$ cat src/rtl/nibble_serializer.sv
// rtl/nibble_serializer.sv - 4-bit parallel-to-serial framer with registered outputs
// Optional even-parity trailer bit: define NIBBLE_SERIALIZER_PARITY_EN.

module nibble_serializer #(
    parameter bit MSB_FIRST = 1'b1
) (
    input  logic       CLK,
    input  logic       RST,
    input  logic [3:0] Din,
    input  logic       Ld,
    output logic       Rdy,
    output logic       Sout,
    output logic       Sval,
    output logic       Frm,
    output logic       Last
);

`ifdef NIBBLE_SERIALIZER_PARITY_EN
    typedef enum logic [1:0] {
        IDLE  = 2'd0,
        SHIFT = 2'd1,
        PAR   = 2'd2
    } state_t;
`else
    typedef enum logic [1:0] {
        IDLE  = 2'd0,
        SHIFT = 2'd1
    } state_t;
`endif

    state_t     state_q, state_d;
    logic [3:0] shreg_q, shreg_d;
    logic [1:0] cnt_q, cnt_d;
    logic       rdy_q, rdy_d;
    logic       sout_q, sout_d;
    logic       sval_q, sval_d;
    logic       frm_q, frm_d;
    logic       last_q, last_d;
`ifdef NIBBLE_SERIALIZER_PARITY_EN
    logic       par_q, par_d;
`endif

    function automatic logic head_bit(input logic [3:0] s);
        return MSB_FIRST ? s[3] : s[0];
    endfunction

    always_comb begin
        state_d = state_q;
        shreg_d = shreg_q;
        cnt_d   = cnt_q;
`ifdef NIBBLE_SERIALIZER_PARITY_EN
        par_d   = par_q;
`endif
        case (state_q)
            IDLE: begin
                if (Ld) begin
                    shreg_d = Din;
                    cnt_d   = 2'd0;
                    state_d = SHIFT;
`ifdef NIBBLE_SERIALIZER_PARITY_EN
                    par_d   = ^Din;
`endif
                end
            end
            SHIFT: begin
                cnt_d   = cnt_q + 2'd1;
                shreg_d = MSB_FIRST ? {shreg_q[2:0], 1'b0} : {1'b0, shreg_q[3:1]};
                if (cnt_q == 2'd3) begin
`ifdef NIBBLE_SERIALIZER_PARITY_EN
                    state_d = PAR;
`else
                    state_d = IDLE;
`endif
                end
            end
`ifdef NIBBLE_SERIALIZER_PARITY_EN
            PAR: begin
                state_d = IDLE;
            end
`endif
            default: begin
                state_d = IDLE;
            end
        endcase
    end

    // Outputs are decoded from the next-state values so that they come straight from flops
    always_comb begin
        rdy_d  = 1'b1;
        sval_d = 1'b0;
        sout_d = 1'b0;
        frm_d  = 1'b0;
        last_d = 1'b0;
        case (state_d)
            SHIFT: begin
                rdy_d  = 1'b0;
                sval_d = 1'b1;
                sout_d = head_bit(shreg_d);
                frm_d  = (cnt_d == 2'd0);
`ifdef NIBBLE_SERIALIZER_PARITY_EN
                last_d = 1'b0;
`else
                last_d = (cnt_d == 2'd3);
`endif
            end
`ifdef NIBBLE_SERIALIZER_PARITY_EN
            PAR: begin
                rdy_d  = 1'b0;
                sval_d = 1'b1;
                sout_d = par_d;
                last_d = 1'b1;
            end
`endif
            default: begin
                rdy_d  = 1'b1;
            end
        endcase
    end

    always_ff @(posedge CLK) begin
        if (!RST) begin
            state_q <= IDLE;
            shreg_q <= 4'd0;
            cnt_q   <= 2'd0;
            rdy_q   <= 1'b1;
            sout_q  <= 1'b0;
            sval_q  <= 1'b0;
            frm_q   <= 1'b0;
            last_q  <= 1'b0;
`ifdef NIBBLE_SERIALIZER_PARITY_EN
            par_q   <= 1'b0;
`endif
        end else begin
            state_q <= state_d;
            shreg_q <= shreg_d;
            cnt_q   <= cnt_d;
            rdy_q   <= rdy_d;
            sout_q  <= sout_d;
            sval_q  <= sval_d;
            frm_q   <= frm_d;
            last_q  <= last_d;
`ifdef NIBBLE_SERIALIZER_PARITY_EN
            par_q   <= par_d;
`endif
        end
    end

    assign Rdy  = rdy_q;
    assign Sout = sout_q;
    assign Sval = sval_q;
    assign Frm  = frm_q;
    assign Last = last_q;

endmodule

$ cat config.mk
export PLATFORM = asap7
export DESIGN_NAME = nibble_serializer
export DESIGN_NICKNAME = d
export VERILOG_FILES = /design/src/rtl/nibble_serializer.sv
export SDC_FILE = /design/constraint.sdc
export NUM_CORES = 1
export LEC_CHECK = 0
export ABC_AREA = 1
export BUFFER_PORTS_ARGS = -buffer_cell BUFx2_ASAP7_75t_R
export CAP_MARGIN = 10
export CORE_AREA = 2.5 2.5 6.6 6.8
export CORNER = BC
export DETAILED_ROUTE_END_ITERATION = 7
export DIE_AREA = 0 0 9.1 9.3
export PLACE_DENSITY = 0.67
export REMOVE_ABC_BUFFERS = 1
export SKIP_CTS_REPAIR_TIMING = 1
export SYNTH_ARGS = -nofsm -noshare
export SYNTH_HDL_FRONTEND = slang
export SYNTH_SLANG_ARGS = --single-unit
$ cat constraint.sdc
# times in ps, capacitances in fF
create_clock -name CLK -period 150 [get_ports CLK]
set_input_delay 37.5 -clock CLK [delete_from_list [all_inputs] [get_ports CLK]]
set_output_delay 37.5 -clock CLK [all_outputs]
set_load 2 [all_outputs]
==> results of run 1 <==
state kept, by name, indices dropped and copies added (netlist names):
name,cells
Last,1
cnt_q,2
shreg_q,4
Rdy,1
Sval,1
Sout,1
Frm,1
layout by cell type (no fill, tap or decap):
cell	n
BUFx2	14
INVx1	12
DFFHQNx1	10
NOR2x1	7
BUFx3	5
AOI21x1	4
OAI21x1	4
NAND2x1	3
OR2x2	2
AOI22x1	2
AND2x2	2
DFFHQNx2	1
INVx3	1
AND3x1	1
OA21x2	1
AND2x6	1
AO21x1	1
NAND3x1	1
NOR3x1	1
BUFx12	1
worst max path at each step:
stage | startpoint | endpoint | slack (ps) | cells after the start
2_1_floorplan | Sval | Last | 12 | 5
3_3_place_gp | Sval | Last | 13 | 5
3_5_place_dp | Sval | Last | 11 | 5
4_1_cts | Sval | Sval | -22 | 2
5_1_grt | Sval | Sval | -0.6 | 2
6_report | Sval | Sval | 3 | 2
power by group through the flow:
stage / logic (mW) / registers, mW / clock network, mW
2_1_floorplan: 0.0300 / 0.129 / 0
3_3_place_gp: 0.0422 / 0.129 / 0
3_5_place_dp: 0.0422 / 0.129 / 0
4_1_cts: 0.0422 / 0.125 / 0.113
5_1_grt: 0.0505 / 0.125 / 0.117
6_report: 0.0482 / 0.124 / 0.112
cell families (layout without fill, tap and decap cells):
logic type             count (synthesis)  after routing  synth area share
buffers and inverters                 14             33             0.102
AOI/OAI and AO/OA                     12             12             0.198
DFF                                   11             11             0.448
and+or+nand+nor                       18             18             0.253
stage by stage:
stage          utilization  hold slack [ps]  area [µm²]  instances  setup TNS [ps]
6_report             0.586             19.8        9.61        104               0
4_1_cts              0.563             19.4        9.23        100           -21.5
3_5_place_dp         0.535             49.8        8.78         96               0
5_1_grt              0.586             19.0        9.61        104          -0.600
3_3_place_gp         0.535             49.0        8.78         96               0
2_1_floorplan            -             35.9        7.01         54               0
tightest hold or removal path, cell delays in order:
cell and delay, ps:
BUFx2 11, AOI22x1 7, AOI21x1 6
area by class of cell:
type,instances,area [µm²],area share
clock buffer,4,0.452,0.0470
multi-input combinational,30,3.22,0.335
tap,30,0.875,0.0910
timing repair buffer,16,1.24,0.129
inverter,13,0.598,0.0622
sequential,11,3.22,0.335
routing by layer:
layer	up-vias	global-route usage
M7	-	0
M4	13	0.0129
M2	223	0.0341
M5	0	0.0115
M1	205	-
M3	17	0.0332
M6	0	0
==> impl_summary.txt, run 1 <==
----------------------------------------------------
[Timing]
  Final Setup Violations ... 0
  Final Cycle Share ... 0.979
  Slew at the pin closest to its max-slew limit ... 40.9 ps
  Final hold violations ... 0
  Normalized max-slew margin ... 0.872
  Max Slew Vio Count ... 0
  Smallest setup slack after layout ... 3.14 ps
  Worst-case clock skew ... 1.74 ps
  Maximum clock frequency ... 6810 MHz
  Final worst path period need ... 147 ps

[Critical path]
  Type of the worst setup path ... flip-flop to output port
  Critical Path Slowest Stage Cell ... DFFHQNx2
  Biggest fanout along the worst timing path ... 4
  Cell Chain, Critical Path ... INVx3 > BUFx2
  Launching element type of the critical path ... flip-flop
  Capturing point of the worst reg2reg path ... Frm
  Kind of end point of the critical path ... output port
  Register-to-Register Setup Slack ... 15 ps
  Buf+Inv Stages, Crit Path ... 2
  Cell class contributing the biggest share of worst-path delay ... flip-flops
  Worst endpoint required time ... 113 ps
  Delay of the slowest cell on the worst path ... 51 ps
  FF-to-FF Start ... Sval
  Depth of the worst register-to-register path ... 5
  Worst EP arrival ... 109 ps

[Routing]
  Iteration-0 DRC Markers ... 4
  M4 wirelength from detailed routing ... 9 µm
  Antenna-violating nets left ... 0
  Highest layer used for signal routing ... M5
  Via Count ... 458
  Remaining DRCs ... 0
  Detailed Route WL ... 125 µm
  DRT M2 WL ... 45 µm
  Post-DR wirelength/cell ... 1.20 µm
  Average vias per placed instance ... 4.40
  Detail Route M3 WL ... 61 µm
  TritonRoute pass-1 iters ... 2

[Yosys]
  Synth area leader ... DFFHQNx1
  Share of the yosys chip area belonging to registers ... 0.448
  Number of synthesized register bits ... 11
  Number of instances in the synthesized netlist ... 55
  Distinct cell type count after synthesis ... 17
  Largest cells by area after synthesis ... DFFHQNx1 (45%), NOR2x1 (8.6%), INVx1 (7.3%), AOI21x1 (6.5%), OAI21x1 (6.5%)
  Mapped Area ... 7.16 µm²
  Most frequently used cell type in the post-synthesis netlist ... INVx1
  Top cell types by occurrence after synthesis ... INVx1 (12), DFFHQNx1 (11), NOR2x1 (7)
  Share of Yosys cell area claimed by the top area cell type ... 0.448
  Yosys warnings ... 1
  Flip-flop cell with the highest count after synthesis ... DFFHQNx1
  Ys async rst share ... 0
  Synthesized area per cell ... 0.130 µm²

[Power]
  Comb power frac ... 0.169
  Highest ir drop seen on vdd ... 9680 µV
  Total internal power ... 0.213 mW
  Power per unit of standard cell area ... 29,600 nW/µm²
  Portion of total power attributed to sequential cells ... 0.437
  Relative contribution of the clock network to total power ... 0.394
  Switch Pwr ... 0.0719 mW
  Leakage ... 5.49 nW
  Overall power after layout ... 0.285 mW
  Switching power as a share of total power ... 0.252

[Placement]
  Buffers on Ports ... 11
  Routability Congestion ... 0.460
  Post-placement worst setup slack ... 10.8 ps
  Detail Placement HPWL ... 103 µm

[Finish]
  Area overhead of the layout relative to synthesis ... 34.2%
  Proportion of layout cells with a drive suffix above 1 ... 0.378
  Count of fill cells added during filler insertion ... 85
  ANT cells ... 0
  Final layout net count ... 82

[Floorplan]
  Floorplan die width ... 9.10 µm
  Die footprint ... 84.6 µm²
  Initial Util ... 0.436
  Chip height ... 9.30 µm
  Core region area ... 16.4 µm²
  Number of primary I/O pins ... 12
  Row count ... 15

[Global routing]
  Global-route wire length before repair ... 190 µm
  Grt total ovfl ... 0
  Global routing usage summed across all routing layers ... 0.0186
  Via count of the first global-routing pass ... 423
  Largest net degree at the start of global routing ... 8

[Clock tree]
  CTS tree ... built
  Maximum buffer depth of the clock tree ... 2
  Library cell used as clock root buffer ... BUFx2
  Number of clock buffers inserted by TritonCTS ... 3
  Clock network latency to the later pin of the worst-skew pair ... 30 ps
  H-tree depth ... 1
  Sinks on Clock Net ... 11
  Clk slew on worst S/H paths ... 17 ps

[Outcome]
  Result of the run ... completed

[Min path]
  Hold-critical path endpoint ... shreg_q[1]
  Cells on Worst Hold Path ... 3
  Path class of the lowest-slack min-delay path ... primary input to flip-flop
  Min-delay src ... Din[1]

[Flow run]
  MaxCap Viol Count ... 0

----------------------------------------------------
No activity file was read; power rests on OpenSTA's default activity.
==> run 2, diff against run 1 <==
--- a/config.mk
+++ b/config.mk
@@ -6,7 +6,7 @@
 export NUM_CORES = 1
 export LEC_CHECK = 0
 export ABC_AREA = 1
-export BUFFER_PORTS_ARGS = -buffer_cell BUFx2_ASAP7_75t_R
+export BUFFER_PORTS_ARGS = -buffer_cell BUFx3_ASAP7_75t_R
 export CAP_MARGIN = 10
 export CORE_AREA = 2.5 2.5 6.6 6.8
 export CORNER = BC
==> run 2 against run 1 <==
Net effect: global-route usage down 0.083 points; critical path type unchanged; largest cell class unchanged; combinational power rose by 9.1%; design area increased by 1.5%; sequential cell count did not move; sequential share of layout area is 0.50 points lower; sequential power is essentially flat.
==> impl_summary.txt, run 2 (synthesis results as in run 1) <==
----------------------------------------------------
[Floorplan]
  Die footprint ... 84.6 µm² (unchanged)
  Floorplan die width ... 9.10 µm (unchanged)
  Core region area ... 16.4 µm² (unchanged)
  Initial Util ... 0.436 (unchanged)
  Chip height ... 9.30 µm (unchanged)
  Number of primary I/O pins ... 12 (unchanged)
  Row count ... 15 (unchanged)

[Outcome]
  Result of the run ... completed (unchanged)

[Critical path]
  Worst endpoint required time ... 113 ps (about the same)
  Critical path startpoint ... Sval (unchanged)
  Launching element type of the critical path ... flip-flop (unchanged)
  Cell Chain, Critical Path ... INVx3 > BUFx6f (was INVx3 > BUFx2)
  Worst EP arrival ... 111 ps (was 109 ps)
  Critical Path Slowest Stage Cell ... DFFHQNx2 (unchanged)
  Buf+Inv Stages, Crit Path ... 2 (unchanged)
  Biggest fanout along the worst timing path ... 5 (was 4)
  Type of the worst setup path ... flip-flop to output port (unchanged)
  Depth of the worst register-to-register path ... 6 (was 5)
  Kind of end point of the critical path ... output port (unchanged)
  Delay of the slowest cell on the worst path ... 54 ps (was 51 ps)
  Cell class contributing the biggest share of worst-path delay ... flip-flops (unchanged)
  Register-to-Register Setup Slack ... 5 ps (was 15 ps)
  Capturing point of the worst reg2reg path ... Last (was Frm)
  FF-to-FF Start ... Sval (unchanged)

[Clock tree]
  Library cell used as clock root buffer ... BUFx2 (unchanged)
  Clk slew on worst S/H paths ... 16 ps (was 17 ps)
  Clock network latency to the later pin of the worst-skew pair ... 30 ps (about the same)
  CTS tree ... built (unchanged)
  Number of clock buffers inserted by TritonCTS ... 3 (unchanged)
  Sinks on Clock Net ... 11 (unchanged)
  H-tree depth ... 1 (unchanged)
  Maximum buffer depth of the clock tree ... 2 (unchanged)

[Finish]
  Largest register by flop count ... shreg_q (unchanged)
  Area overhead of the layout relative to synthesis ... 36.2% (was 34.2%)
  Top Registers ... shreg_q: 4 flops, cnt_q: 2 flops (unchanged)
  Summed area of non-filler cells in the final layout ... 9.75 µm² (was 9.61 µm²)
  ANT cells ... 0 (unchanged)
  Count of fill cells added during filler insertion ... 96 (was 85)
  Proportion of layout cells with a drive suffix above 1 ... 0.387 (was 0.378)
  Number of flip-flops in the largest register ... 4 (unchanged)
  Leading cell type in the layout, fill and taps excluded ... BUFx3 (was BUFx2)
  Most used cells in the layout excluding fill and tap cells ... BUFx3 (16), INVx1 (12), DFFHQNx1 (10) (was BUFx2 (14), INVx1 (12), DFFHQNx1 (10))
  Final layout net count ... 83 (was 82)
  Post-Route Utilization ... 0.595 (was 0.586)

[Global routing]
  Largest net degree at the start of global routing ... 7 (was 8)
  Grt total ovfl ... 0 (unchanged)
  Global-route wire length before repair ... 182 µm (was 190 µm)
  Via count of the first global-routing pass ... 398 (was 423)
  Global routing usage summed across all routing layers ... 0.0177 (was 0.0186)

[Timing]
  Worst hold slack ... 19.0 ps (was 19.8 ps)
  Slew at the pin closest to its max-slew limit ... 40.2 ps (was 40.9 ps)
  Final worst path period need ... 149 ps (was 147 ps)
  Normalized max-slew margin ... 0.874 (was 0.872)
  Max Slew Vio Count ... 0 (unchanged)
  Smallest setup slack after layout ... 1.22 ps (was 3.14 ps)
  Maximum clock frequency ... 6720 MHz (was 6810 MHz)
  Final Setup Violations ... 0 (unchanged)
  Final hold violations ... 0 (unchanged)
  Worst-case clock skew ... 1.89 ps (was 1.74 ps)
  Final Cycle Share ... 0.992 (was 0.979)
  RSZ-0062 raised after global routing ... true

[Placement]
  Post-placement worst setup slack ... 14.1 ps (was 10.8 ps)
  Routability Congestion ... 0.467 (was 0.460)
  Post-detailed-placement cell area ... 8.94 µm² (was 8.78 µm²)
  Detail Placement HPWL ... 97.5 µm (was 103 µm)
  Buffers on Ports ... 11 (unchanged)

[Routing]
  Via Count ... 476 (was 458)
  M4 wirelength from detailed routing ... 9 µm (unchanged)
  TritonRoute pass-1 iters ... 2 (unchanged)
  Antenna-violating nets left ... 0 (unchanged)
  Post-DR wirelength/cell ... 1.15 µm (was 1.20 µm)
  Detail Route M3 WL ... 59 µm (was 61 µm)
  DRT M2 WL ... 45 µm (unchanged)
  Detailed Route WL ... 121 µm (was 125 µm)
  Iteration-0 DRC Markers ... 11 (was 4)
  Average vias per placed instance ... 4.53 (was 4.40)
  Remaining DRCs ... 0 (unchanged)

[Min path]
  Cells on Worst Hold Path ... 3 (unchanged)
  Min-delay src ... Din[2] (was Din[1])
  Hold-critical path endpoint ... shreg_q[2] (was shreg_q[1])
  Path class of the lowest-slack min-delay path ... primary input to flip-flop (unchanged)

[Power]
  Power per unit of standard cell area ... 25,700 nW/µm² (was 29,600 nW/µm²)
  Highest ir drop seen on vdd ... 6150 µV (was 9680 µV)
  Leakage ... 5.74 nW (was 5.49 nW)

[Flow run]
  MaxCap Viol Count ... 0 (unchanged)

----------------------------------------------------
==> run 2: cell types whose count changed in the layout (fill, tap and decap cells not counted) <==
cell / previous run / this run
BUFx12: 1 / 0
BUFx2: 14 / 4
BUFx3: 5 / 16
BUFx6f: 0 / 1
==> run 2: power by group <==
| part | leakage [nW] | switching, mW | total, mW | internal, mW |
|---|---|---|---|---|
| logic | 3.76 | 0.0261 | 0.0526 | 0.0265 |
| clock network | 0.174 | 0.0376 | 0.0730 | 0.0354 |
| registers | 1.81 | 0.00558 | 0.125 | 0.119 |
==> run 2: tightest hold or removal path, stage by stage <==
cell,delay [ps]
BUFx3,10
AOI22x1,7
AOI21x1,7
==> run 2: cell type report <==
cell class | count | area, µm² | area share
Clock buffer | 4 | 0.292 | 0.0299
Multi-Input combinational cell | 30 | 3.22 | 0.330
Tap cell | 30 | 0.875 | 0.0897
Sequential cell | 11 | 3.22 | 0.330
Timing Repair Buffer | 17 | 1.55 | 0.158
Inverter | 13 | 0.598 | 0.0613
==> run 2: how the worst max path moves through the flow <==
| stage | to | cells after the start |
|---|---|---|
| finish | Sval | 2 |
| global route | Sval | 2 |
| CTS | Sval | 2 |
| detailed placement | Last | 5 |
| global placement | Last | 5 |
| floorplan | Last | 5 |
==> run 2: routing by layer <==
layer / GRT usage / part of all wire / vias to the layer above
M7: 0 / 0 / -
M6: 0 / 0 / 0
M5: 0.00908 / 0.058 / 0
M4: 0.0124 / 0.074 / 10
M3: 0.0325 / 0.49 / 21
M2: 0.0333 / 0.37 / 238
M1: - / - / 207
==> run 2: through the flow <==
step	cells	power (mW)	setup TNS [ps]
floorplan	54	0.159	0
global placement	96	0.174	0
detailed placement	96	0.174	0
CTS	100	0.244	-15.7
global route	105	0.258	-1.39
finish	105	0.251	0
